### src/rtl/cache_line_fill_ctrl.sv
// Miss handler for a 4-line direct-mapped write-back cache: optionally writes back the
// dirty victim line, then fetches the requested line as four 32-bit memory beats.
module cache_line_fill_ctrl #(
  parameter int ADDR_W = 32,
  parameter int CNT_W  = 16
) (
  input  logic              clk,
  input  logic              reset,
  input  logic              start,
  input  logic [ADDR_W-1:0] missAddress,
  input  logic              writetomem,
  input  logic [ADDR_W-1:0] victimAddress,
  input  logic [127:0]      dataOutToRam,
  output logic [127:0]      dataInFromRam,
  output logic              fillDone,
  output logic              busy,
  output logic [ADDR_W-1:0] memAddress,
  output logic              memWrite,
  output logic              memRead,
  output logic [31:0]       memWdata,
  input  logic [31:0]       memRdata,
  input  logic              memReady,
  output logic [CNT_W-1:0]  missCount,
  output logic [CNT_W-1:0]  wbCount,
  output logic [1:0]        o_dbg_state
);

  typedef enum logic [1:0] {IDLE = 2'd0, WB = 2'd1, RD = 2'd2, DONE = 2'd3} state_t;

  state_t              r_state;
  logic [1:0]          r_k;
  logic [ADDR_W-3:0]   r_fill_line;
  logic [ADDR_W-3:0]   r_victim_line;
  logic [127:0]        r_victim_data;
  logic [127:0]        r_fill_data;
  logic                r_fill_done;
  logic                r_busy;
  logic [ADDR_W-1:0]   r_mem_addr;
  logic                r_mem_write;
  logic                r_mem_read;
  logic [31:0]         r_mem_wdata;
  logic [CNT_W-1:0]    r_miss_cnt;
  logic [CNT_W-1:0]    r_wb_cnt;

  logic [1:0]          w_k_next;
  logic                w_unused_offset_bits;

  assign w_k_next             = r_k + 2'd1;
  assign w_unused_offset_bits = ^{missAddress[1:0], victimAddress[1:0]};

  // Memory handshake: a beat completes on any rising edge where the active strobe
  // and memReady are both high; strobe, address and wdata hold until that edge.
  always_ff @(posedge clk) begin
    if (reset) begin
      r_state       <= IDLE;
      r_k           <= 2'd0;
      r_fill_line   <= '0;
      r_victim_line <= '0;
      r_victim_data <= '0;
      r_fill_data   <= '0;
      r_fill_done   <= 1'b0;
      r_busy        <= 1'b0;
      r_mem_addr    <= '0;
      r_mem_write   <= 1'b0;
      r_mem_read    <= 1'b0;
      r_mem_wdata   <= '0;
      r_miss_cnt    <= '0;
      r_wb_cnt      <= '0;
    end else begin
      r_fill_done <= 1'b0;
      case (r_state)
        IDLE: begin
          if (start) begin
            r_fill_line   <= missAddress[ADDR_W-1:2];
            r_victim_line <= victimAddress[ADDR_W-1:2];
            r_victim_data <= dataOutToRam;
            r_k           <= 2'd0;
            r_busy        <= 1'b1;
            if (r_miss_cnt != {CNT_W{1'b1}}) r_miss_cnt <= r_miss_cnt + CNT_W'(1);
            if (writetomem) begin
              r_state     <= WB;
              r_mem_write <= 1'b1;
              r_mem_addr  <= {victimAddress[ADDR_W-1:2], 2'b00};
              r_mem_wdata <= dataOutToRam[31:0];
            end else begin
              r_state    <= RD;
              r_mem_read <= 1'b1;
              r_mem_addr <= {missAddress[ADDR_W-1:2], 2'b00};
            end
          end
        end
        WB: begin
          if (memReady) begin
            if (r_k == 2'd3) begin
              r_k         <= 2'd0;
              r_state     <= RD;
              r_mem_write <= 1'b0;
              r_mem_read  <= 1'b1;
              r_mem_addr  <= {r_fill_line, 2'b00};
              if (r_wb_cnt != {CNT_W{1'b1}}) r_wb_cnt <= r_wb_cnt + CNT_W'(1);
            end else begin
              r_k         <= w_k_next;
              r_mem_addr  <= {r_victim_line, w_k_next};
              r_mem_wdata <= r_victim_data[{w_k_next, 5'd0} +: 32];
            end
          end
        end
        RD: begin
          if (memReady) begin
            r_fill_data[{r_k, 5'd0} +: 32] <= memRdata;
            if (r_k == 2'd3) begin
              r_k         <= 2'd0;
              r_state     <= DONE;
              r_mem_read  <= 1'b0;
              r_fill_done <= 1'b1;
            end else begin
              r_k        <= w_k_next;
              r_mem_addr <= {r_fill_line, w_k_next};
            end
          end
        end
        DONE: begin
          // A start seen here is dropped; the next request is taken from IDLE.
          r_state <= IDLE;
          r_busy  <= 1'b0;
        end
        default: r_state <= IDLE;
      endcase
    end
  end

  assign dataInFromRam = r_fill_data;
  assign fillDone      = r_fill_done;
  assign busy          = r_busy;
  assign memAddress    = r_mem_addr;
  assign memWrite      = r_mem_write;
  assign memRead       = r_mem_read;
  assign memWdata      = r_mem_wdata;
  assign missCount     = r_miss_cnt;
  assign wbCount       = r_wb_cnt;
  assign o_dbg_state   = r_state;

endmodule

### config.mk
export PLATFORM = asap7
export DESIGN_NAME = cache_line_fill_ctrl
export DESIGN_NICKNAME = d
export VERILOG_FILES = /design/src/rtl/cache_line_fill_ctrl.sv
export SDC_FILE = /design/constraint.sdc
export NUM_CORES = 1
export LEC_CHECK = 0
export BUFFER_PORTS_ARGS = -buffer_cell BUFx4_ASAP7_75t_R
export CAP_MARGIN = 20
export CORE_MARGIN = 0.5
export CORE_UTILIZATION = 56
export CORNER = BC
export CTS_CLUSTER_SIZE = 20
export DETAILED_ROUTE_END_ITERATION = 12
export PLACE_DENSITY_LB_ADDON = 0.1
export SYNTH_ARGS = -nofsm -noshare
export SYNTH_HDL_FRONTEND = slang
export SYNTH_SLANG_ARGS = --single-unit
### constraint.sdc
# times in ps, capacitances in fF
create_clock -name clk -period 250 [get_ports clk]
set_input_delay 12.5 -clock clk [delete_from_list [all_inputs] [get_ports clk]]
set_output_delay 12.5 -clock clk [all_outputs]
set_load 1 [all_outputs]
Word level (Yosys, flattened, before mapping)
Index checks and enable logic that the tools add are counted.
{ "totals": {"word_cells": 94, "input_bits": 229, "out_inout_bits": 230, "reg_bits": 420} }
{ "op_classes": {"n_shift": 3, "addsub": 4, "bitwise": 2, "n_mux": 37, "reduce_logical": 18, "n_eq_ne": 16} }
{ "op_table": {"columns": ["cell", "n"], "rows": [
  ["$mux 32", 10],
  ["$bwmux 128", 1],
  ["$shift 32x9->128 const A", 1],
  ["$shiftx 128x8->32", 1],
  ["$shiftx 32x9->128", 1],
  ["$pmux 32 s3", 1],
  ["$pmux 32 s2", 1],
  ["$add 16x1->16 const B", 2],
  ["$ne 16x16->1 const B", 2],
  ["$reduce_and 5->1", 4],
  ["$mux 2", 9],
  ["$ne 2x2->1 const B", 9],
  ["$mux 1", 10],
  ["$neg 7->9", 1],
  ["$pmux 2 s4", 1],
  ["$reduce_and 7->1", 1],
  ["$eq 2x2->1 const B", 3],
  ["$reduce_and 2->1", 3],
  ["$reduce_and 3->1", 2],
  ["$reduce_bool 2->1", 3],
  ["$pmux 1 s2", 2],
  ["$pmux 2 s2", 1],
  ["$reduce_and 4->1", 1],
  ["$pmux 1 s3", 1],
  ["other kinds (8)", 9]
]} }

Logic depth before layout (Yosys ltp)
Gate-level depths: netlist of the first run.
{ "logic_depth": {"word_depth": 5, "ltp_mapped": 8, "ltp_nobuf": 5} }

Worst setup path after synthesis of the first run
OpenSTA, ideal clock, no wires.
{ "synth_timing": {"path_type": "register to register", "startpoint": "reg r_wb_cnt[0] (netlist: wbCount[0])", "endpoint": "reg r_wb_cnt[11] (netlist: wbCount[11])", "t_arrival_ps": 185.3, "synth_period_minus_slack_ps": 199.6, "required_ps": 235.7, "path_stages_with_launch": 8, "setup_time_ps": 14.3, "setup_slack_ps": 50.4, "path_buffers": 2, "cell_sequence": "DFFHQNx1 > BUFx6f > OR4x1 > BUFx6f > OR3x1 > OR4x2 > OA31x2 > NOR3x2"} }
{ "synth_via": {"elab_chain_len": 2, "word_cells_on_any_way": 3, "classes_between": "1 x add/sub; 1 x eq/ne; 1 x reduce/logical"} }
{ "synth_rtl": {"columns": ["element", "line_no", "rtl"], "rows": [
  ["start, declared", "43", "logic [CNT_W-1:0] r_wb_cnt;"],
  ["start signal, assigned", "100", "if (r_wb_cnt != {CNT_W{1'b1}}) r_wb_cnt <= r_wb_cnt + CNT_W'(1);"],
  ["branches (longest 2 deep; another with $add 16x1->16)", null, null]
]} }
Parallel ways; which one is timed is not known.
A chain may end at the register's enable or synchronous reset.

Final worst setup path of the first run
{ "layout_timing": {"startpoint": "reg r_k[0]", "endpoint": "reg r_mem_wdata[15] (netlist: memWdata[15])"} }
{ "layout_via": {"elab_chain_len": 5, "word_cells_on_any_way": 8, "classes_between": "1 x add/sub; 2 x eq/ne; 1 x shift; 3 x mux; 1 x reduce/logical"} }
{ "layout_rtl": {"columns": ["element", "line_no", "rtl"], "rows": [
  ["start, declared", "31", "logic [1:0] r_k;"],
  ["start signal, assigned", "102", "r_k <= w_k_next;"],
  ["start signal, assigned", "117", "r_k <= w_k_next;"],
  ["$add 2x1->2", "48", "assign w_k_next = r_k + 2'd1;"],
  ["$shiftx 128x8->32", "104", "r_mem_wdata <= r_victim_data[{w_k_next, 5'd0} +: 32];"],
  ["$mux 32", "94", "if (r_k == 2'd3) begin"],
  ["$mux 32", "93", "if (memReady) begin"],
  ["$pmux 32 s2", "71", "case (r_state)"],
  ["end signal, assigned", "84", "r_mem_wdata <= dataOutToRam[31:0];"],
  ["end signal, assigned", "104", null],
  ["end, declared", "41", "logic [31:0] r_mem_wdata;"]
]} }
Parallel ways exist; a longest one is shown, timed or not. The select of a mux whose other input is x is not followed.

==> results.cfg, run 1 <==
[grt]
grt_max_degree = 100
grt_pass1_wl_um = 10800
grt_pass1_vias = 21800
grt_use_total = 0.152
gr-total-overflow = 0

[clocking]
cts_buffer_depth = 3
path_clk_slew_ps = 16
numCtsBuffers = 24
cts-root-buf = BUFx8
insertion_delay_ps = 74
hold_buffers = 529
cts.htree.levels = 1
post_cts_resized = 0
cts_tree = built
cts.sinks = 420
cts_setup_buffers = 0

[floorplanning]
ios = 459
die_y_um = 23.2
dieArea_sq_um = 538
start_util = 0.563
die_w_um = 23.2
coreArea_sq_um = 490
rows = 82

[power]
power.total_uw = 6670
power.density_nw_per_um2 = 17600
peakVddDrop_uv = 8280
p_leak_uw = 0.250

[synthesis]
async_reset_ff_frac = 0
syn-cell-area_sq_um = 276
synth_flop_cell = DFFHQNx1
yosys.area.top_type_share = 0.444
syn_nets = 2359
seq_area_frac_synth = 0.444
ys_top_cells_by_area = DFFHQNx1, OA211x2, NAND2x1, INVx1, BUFx2
postSynthCellCount = 2130
synth_top_area_cell = DFFHQNx1
avgSynthCellArea_sq_um = 0.130
yosysWarningCount = 1
yosys.cell_types.count = 42
synth.ff_latch_count = 420

[setup_path]
cp-endpoint = memWdata[15]$_SDFFE_PP0P_
ff2ff_setup_slack_ps = -12
worstPathArrival_ps = 331
regToRegEndpoint = memWdata[15]$_SDFFE_PP0P_
ff2ff_path_depth = 4
crit_fanout = 78
cp_data_required_time_ps = 318
slowest_stage = OA211x2
cp-end-kind = register
reg2reg_from = r_k[0]$_SDFFE_PP0P_
cp_num_buf_inv = 1
path_class = reg2reg
cp_cell_sequence = BUFx6f -> OA211x2 -> OR4x1 -> AO32x1
slowest_delay_ps = 57
crit_start = r_k[0]$_SDFFE_PP0P_
critPathLaunchType = register
critPathTopFamily = compound AO/OA/AOI/OAI gates
worstSetupPathDepth = 4

[route]
viasPerCell = 7.40
vias = 24800
drtIter0Drc = 587
wire_per_inst_um = 2.26
route.antenna.remaining_nets = 0
firstDrtPassIters = 5
drc = 0
drt-total-wl_um = 7570

[finish]
synthToLayoutAreaGrowth_pct = 37.2
antenna_cells = 0
layout-drive-gt1-share = 0.573
nets = 3416
fin_area_sq_um = 379

[placed_design]
gp_congestion = 0.548
io_buffers = 454
dp_hpwl_um = 4350
dp_slack_ps = 29.2
postPlaceCellArea_sq_um = 319

[timing]
hold_viol = 2
skew_ps = 9.34
fmax_mhz = 3810
fin_crit_ps = 262
hold_slack_ps = -1.48
slew_viol_final = 0
tightest_slew_ps = 218
fin_setup_tns_ps = -90.4
setup_viol = 12
max_slew_margin = 0.320
post-route-period-util = 1.05
fin_ws_ps = -12.5

[run_status]
violations = hold timing, setup timing
status = complete, but fails checks

[min_path]
hp-class = in2reg

[job]
cap_violations = 0
==> worst min path at each step <==
| stage | startpoint | end | cells past startpoint |
|---|---|---|---|
| 3_5_place_dp | reset | missCount[15]$_SDFFE_PP0P_ | 2 |
| 3_3_place_gp | reset | missCount[15]$_SDFFE_PP0P_ | 2 |
| 6_report | dataOutToRam[0] | memWdata[0]$_SDFFE_PP0P_ | 5 |
| 4_1_cts | dataOutToRam[17] | memWdata[17]$_SDFFE_PP0P_ | 3 |
| 5_1_grt | victimAddress[21] | r_victim_line[19]$_SDFFE_PP0P_ | 5 |
| 2_1_floorplan | memRdata[0] | dataInFromRam[0]$_SDFFE_PP0P_ | 1 |
==> cells in the final DEF (no fill, tap or decap), types with 2 or more instances in the layout <==
cell type,count
NOR2x1,40
OA21x2,37
BUFx2,715
NAND2x1,262
AOI211x1,34
BUFx16f,22
AND3x1,51
AO32x1,32
BUFx8,3
INVx1,332
XNOR2x2,8
OR2x4,3
BUFx4,454
OR2x2,71
OR4x2,3
AND5x1,2
OR4x1,42
OAI21x1,7
DFFHQNx1,419
OR3x2,3
BUFx6f,23
OR3x1,18
AND2x2,49
AO21x1,106
OA211x2,363
AND4x1,4
OA222x2,29
BUFx3,30
AOI21x1,5
NOR3x1,4
==> through the flow <==
step           hold WS, ps   util  std cells
6_report             -1.48  0.773       3351
5_1_grt             -0.842  0.773       3351
4_1_cts              -30.5  0.745       3166
3_5_place_dp          37.1  0.651       2611
3_3_place_gp          37.9  0.651       2611
2_1_floorplan         23.6      -       2130
==> sequential cells by signal, summed over array words and instances (netlist names), 2 cells and up <==
register	flops
missCount	16
r_victim_data	128
r_victim_line	30
memWdata	32
memAddress	32
r_k	2
o_dbg_state	2
r_fill_line	30
dataInFromRam	128
wbCount	16
==> cells in the mapped netlist, drive strengths merged (21+ instances only) <==
library cell	instances
AND2	49
OR2	75
INV	334
NOR2	40
AOI211	34
OR3	21
DFFHQN	420
OA222	29
AO32	32
NAND2	262
OA211	363
OR4	45
BUF	190
AND3	52
AO21	106
OA21	37
==> where the power goes <==
part           switching (uW)  total, uW  internal, uW
registers                 143       3050          2910
logic                     826       1890          1060
clock network             861       1730           867
total                    1830       6670          4840
==> cell families after synthesis <==
group / count (synthesis) / share of synthesized area
AO/OA/AOI/OAI: 619 / 0.263
AND/OR/NAND/NOR: 557 / 0.182
buffers and inverters: 524 / 0.105
flip-flops: 420 / 0.444
XOR/XNOR: 10 / 0.00586
==> final cells by class <==
type | instances | area [sq um]
Clock buffer | 26 | 7.65
Fill cell | 2085 | 111
Inverter | 334 | 14.7
Multi-Input combinational cell | 1186 | 125
Sequential cell | 420 | 122
Tap cell | 164 | 4.78
Timing Repair Buffer | 1221 | 104
==> worst min-delay path, cell delays in order <==
cell    delay, ps
BUFx2          12
BUFx4          17
BUFx2          14
AO21x1         12
AO32x1         16
==> layer usage <==
layer  vias to the layer above  wire, um  global-route usage
M6                           0         0                   0
M1                        9338         -                   -
M5                           0       283              0.0343
M4                         332       991              0.0338
M7                           -         0                   0
M3                        2187      3810               0.320
M2                       12900      2480               0.354
No activity file was read; power rests on OpenSTA's default activity.
==> inputs of run 2 (changes only) <==
- CAP_MARGIN: 20 -> 40
- CORE_UTILIZATION: 56 -> 35
==> results.cfg, run 2 (synthesis gave the netlist of run 1 again) <==
[finish]
synthToLayoutAreaGrowth_pct = 42.6
layout-drive-gt1-share = 0.591
regArea_sq_um = 123
multi_input_area_sq_um = 125
nFillCells = 3985
fin_area_sq_um = 394
final_common_cell = BUFx2
fin_util = 0.505
layout_common_cells = BUFx2, BUFx4, DFFHQNx1, OA211x2, INVx1
antenna_cells = 0
nets = 3544

[route]
viasPerCell = 6.85
vias = 24500
drt-total-wl_um = 7930
firstDrtPassIters = 4
drtIter0Drc = 532
route.antenna.remaining_nets = 0
wire_per_inst_um = 2.21
drc = 0

[clocking]
insertion_delay_ps = 75
cts_buffer_depth = 3
cts.sinks = 420
path_clk_slew_ps = 13
cts_tree = built
cts-root-buf = BUFx8
numCtsBuffers = 25
cts.htree.levels = 1

[timing]
hold_viol = 0
tightest_slew_ps = 183
slew_viol_final = 0
setup_viol = 0
post-route-period-util = 0.989
fmax_mhz = 4050
max_slew_margin = 0.427
hold_slack_ps = 2.38
fin_crit_ps = 247
skew_ps = 7.42

[setup_path]
cp_data_required_time_ps = 317
worstPathArrival_ps = 314
crit_fanout = 68
cp-end-kind = register
path_class = reg2reg
reg2reg_from = o_dbg_state[0]$_SDFFE_PP0P_
crit_start = o_dbg_state[0]$_SDFFE_PP0P_
ff2ff_path_depth = 7
critPathLaunchType = register

[grt]
grt_use_total = 0.106
busiest_layer = M2
m4_usage = 0.0232
grt_pass1_vias = 21800
gr-total-overflow = 0
global_route.usage.m2 = 0.255
grt_max_degree = 109
grt_pass1_wl_um = 11700
grt_util_m3 = 0.214

[floorplanning]
rows = 103
ios = 459
start_util = 0.354
die_y_um = 29.1
die_w_um = 29.1
dieArea_sq_um = 846
coreArea_sq_um = 779

[power]
power.density_nw_per_um2 = 17400
p_leak_uw = 0.260
peakVddDrop_uv = 7410

[min_path]
hp-start = memReady
hp-class = in2reg
whs_path_depth = 5

[placed_design]
dp_hpwl_um = 4900
io_buffers = 454
gp_congestion = 0.542
postPlaceCellArea_sq_um = 323

[run_status]
status = complete, no violations

[job]
cap_violations = 0
-- run 2: changes by cell type in the layout (fill, tap and decap cells not counted), sizes merged --
| cell | before | now |
|---|---|---|
| BUF | 1247 | 1380 |
| CKINVDC | 0 | 1 |
-- run 2: area by class of cell --
class	count	area share
multi-input combinational	1186	0.317
sequential	420	0.311
timing repair buffer	1348	0.293
inverter	334	0.0375
clock buffer	32	0.0214
tap	258	0.0191
clock inverter	1	0.000815
-- run 2: what timing repair did --
action / 4_1_cts / 5_1_grt
resized for setup: 3 / 8
cloned: 0 / 1
endpoints found under the setup margin: 1 / 25
pin swaps: 0 / 6
hold buffers: 552 / 284
hold endpoints to repair: 391 / 235
setup buffers: 0 / 3
-- run 2: critical path, stage by stage (launching register included) --
cell      delay (ps)
DFFHQNx2          57
BUFx3             25
NAND3x2           18
BUFx3             25
BUFx24            26
NAND2x1           11
OA211x2           29
BUFx2             15
-- run 2: worst paths after layout --
path	end	slack, ps
hold reg to reg	missCount[15]$_SDFFE_PP0P_	39
hold / removal	o_dbg_state[1]$_SDFFE_PP0P_	2
setup reg to reg	r_fill_line[16]$_SDFFE_PP0P_	3
setup / recovery	r_fill_line[16]$_SDFFE_PP0P_	3
-- run 2: report_power, final --
part / switching (uW) / internal, uW
registers: 140 / 2910
clock network: 902 / 942
logic: 831 / 1120
-- run 2: per-layer routing --
metal / wire, um / part of all wire
M2: 3170 / 0.40
M3: 3870 / 0.49
M4: 650 / 0.082
M5: 233 / 0.029
M6: 0 / 0
M7: 0 / 0
-- run 2: stage by stage --
step                total power [uW]  TNS [ps]  std cells  setup slack [ps]
global placement                4700         0       2705              18.3
floorplan                       4250         0       2130              50.4
finish                          6850         0       3579              2.79
global route                    7040     -8.50       3579             -2.94
detailed placement              4700         0       2706              16.7
CTS                             6750         0       3291              3.29
==> inputs of run 3 (changes only) <==
- CORE_MARGIN: 0.5 -> 0.75
- GPL_TIMING_DRIVEN: unset -> 0
- clock period: 250 -> 220 ps (I/O delays scaled with it)
==> results.cfg, run 3 (synthesis gave the netlist of run 1 again) <==
[finish]
multi_input_area_sq_um = 125
fin_area_sq_um = 400
antenna_cells = 0
instances_no_fill = 3713
nets = 3676
nFillCells = 3966
layout-drive-gt1-share = 0.605
final_common_cell = BUFx2
regArea_sq_um = 122
layout_common_cells = BUFx2, BUFx4, DFFHQNx1, OA211x2, INVx1
synthToLayoutAreaGrowth_pct = 44.9

[setup_path]
crit_start = o_dbg_state[0]$_SDFFE_PP0P_
cp-endpoint = dataInFromRam[66]$_SDFFE_PP0P_
worstPathArrival_ps = 284
ff2ff_setup_slack_ps = 3
cp_data_required_time_ps = 287
reg2reg_from = o_dbg_state[0]$_SDFFE_PP0P_
slowest_delay_ps = 45
cp-end-kind = register
ff2ff_path_depth = 8
worstSetupPathDepth = 8
slowest_stage = DFFHQNx1
critPathTopFamily = buffers and inverters
critPathLaunchType = register
cp_cell_sequence = BUFx6f -> AND3x1 -> INVx1 -> OR3x1 -> BUFx3 -> BUFx2 -> OA211x2 -> BUFx2
crit_path_frequent_cell = BUFx2
path_class = reg2reg
regToRegEndpoint = dataInFromRam[66]$_SDFFE_PP0P_
crit_fanout = 10
cp_num_buf_inv = 5

[placed_design]
postPlaceCellArea_sq_um = 330
io_buffers = 450
dp_hpwl_um = 6490
placed_cells = 2838
gp_congestion = 0.560

[timing]
fmax_mhz = 4610
max_slew_margin = 0.825
slew_viol_final = 0
fin_setup_tns_ps = 0
hold_viol = 0
tightest_slew_ps = 55.9
skew_ps = 8.70
fin_crit_ps = 217
setup_viol = 0
post-route-period-util = 0.985
rsz0062_at_grt = true

[power]
peakVddDrop_uv = 8780
p_leak_uw = 0.263
power.density_nw_per_um2 = 19500

[job]
cap_violations = 0

[route]
wire_per_inst_um = 2.43
route.antenna.remaining_nets = 0
dr_wl_m3_um = 4380
drc = 0
route.m4.wl_um = 790
firstDrtPassIters = 4
drtIter0Drc = 492
viasPerCell = 6.90
vias = 25600
drt-total-wl_um = 9030
wl_m2_um = 3550

[clocking]
cts_tree = built
cts.htree.levels = 1
cts-root-buf = BUFx8
numCtsBuffers = 25
cts_buffer_depth = 3
path_clk_slew_ps = 18
insertion_delay_ps = 75
cts_setup_buffers = 0
cts.sinks = 420

[floorplanning]
die_w_um = 29.6
die_y_um = 29.6
dieArea_sq_um = 875
rows = 103
ios = 459
coreArea_sq_um = 781
start_util = 0.354

[run_status]
status = complete, no violations

[grt]
grt_max_degree = 21
grt_use_total = 0.116
grt_pass1_vias = 22900
gr-total-overflow = 0
grt_pass1_wl_um = 12800

[min_path]
hp-class = in2reg
## run 3: changes by cell type in the layout (fill, tap and decap cells not counted), sizes merged
| cell | delta |
|---|---|
| CKINVDC | -1 |
| BUF | +132 |
| INV | +3 |
## run 3: final cells by class
class | instances | share of cell area
multi-input cells | 1186 | 0.312
flip-flops and latches | 420 | 0.306
repair buffers | 1292 | 0.268
plain buffers | 188 | 0.0369
inverters | 334 | 0.0368
clock buffers | 32 | 0.0207
well taps | 258 | 0.0188
clock inverters | 3 | 0.000802
## run 3: metal layers
layer  vias up  share of wire  global-route usage
M5           0          0.035              0.0264
M6           0              0                   0
M4         328          0.087              0.0267
M2       13900           0.39               0.272
M3        1581           0.48               0.239
M7           -              0                   0
M1        9865              -                   -
## run 3: report_power, final
part / switching (uW) / leakage (uW) / internal (uW)
sequential: 156 / 0.0683 / 3300
combinational: 989 / 0.186 / 1240
clock: 1050 / 0.00843 / 1060
total: 2190 / 0.263 / 5600
## run 3: through the flow
| stage | hold slack, ps | util | setup WS [ps] | total power (uW) |
|---|---|---|---|---|
| detailed placement | 38.9 | 0.422 | -18.9 | 5400 |
| CTS | -23.8 | 0.487 | -0.943 | 7700 |
| global placement | 38.9 | 0.422 | -18.5 | 5400 |
| floorplan | 22.1 | - | 20.4 | 4830 |
| finish | 2.81 | 0.512 | 3.31 | 7790 |
| global route | 0.558 | 0.512 | -0.615 | 8000 |
## run 3: what timing repair did
action	4_1_cts	5_1_grt
gates resized for setup	10	24
setup endpoints to repair	111	206
endpoints found under the hold margin	391	140
hold buffers	576	266
pin swaps	0	0
## run 3: worst min path at each step
stage	startpoint	to	slack, ps	cells past startpoint
3_5_place_dp	missCount[15]$_SDFFE_PP0P_	missCount[15]$_SDFFE_PP0P_	39	1
3_3_place_gp	missCount[15]$_SDFFE_PP0P_	missCount[15]$_SDFFE_PP0P_	39	1
5_1_grt	dataOutToRam[1]	r_victim_data[1]$_SDFFE_PP0P_	0.6	5
4_1_cts	dataOutToRam[59]	r_victim_data[59]$_SDFFE_PP0P_	-24	3
2_1_floorplan	memRdata[0]	dataInFromRam[0]$_SDFFE_PP0P_	22	1
6_report	dataOutToRam[10]	r_victim_data[10]$_SDFFE_PP0P_	3	5
## run 3: worst register-to-register path: cells and delay by family (launching register included)
| family | cells | stage delay [ps] |
|---|---|---|
| AOI/OAI and AO/OA | 1 | 29 |
| and+or+nand+nor | 2 | 41 |
| buffers and inverters | 5 | 94 |
| DFF | 1 | 45 |
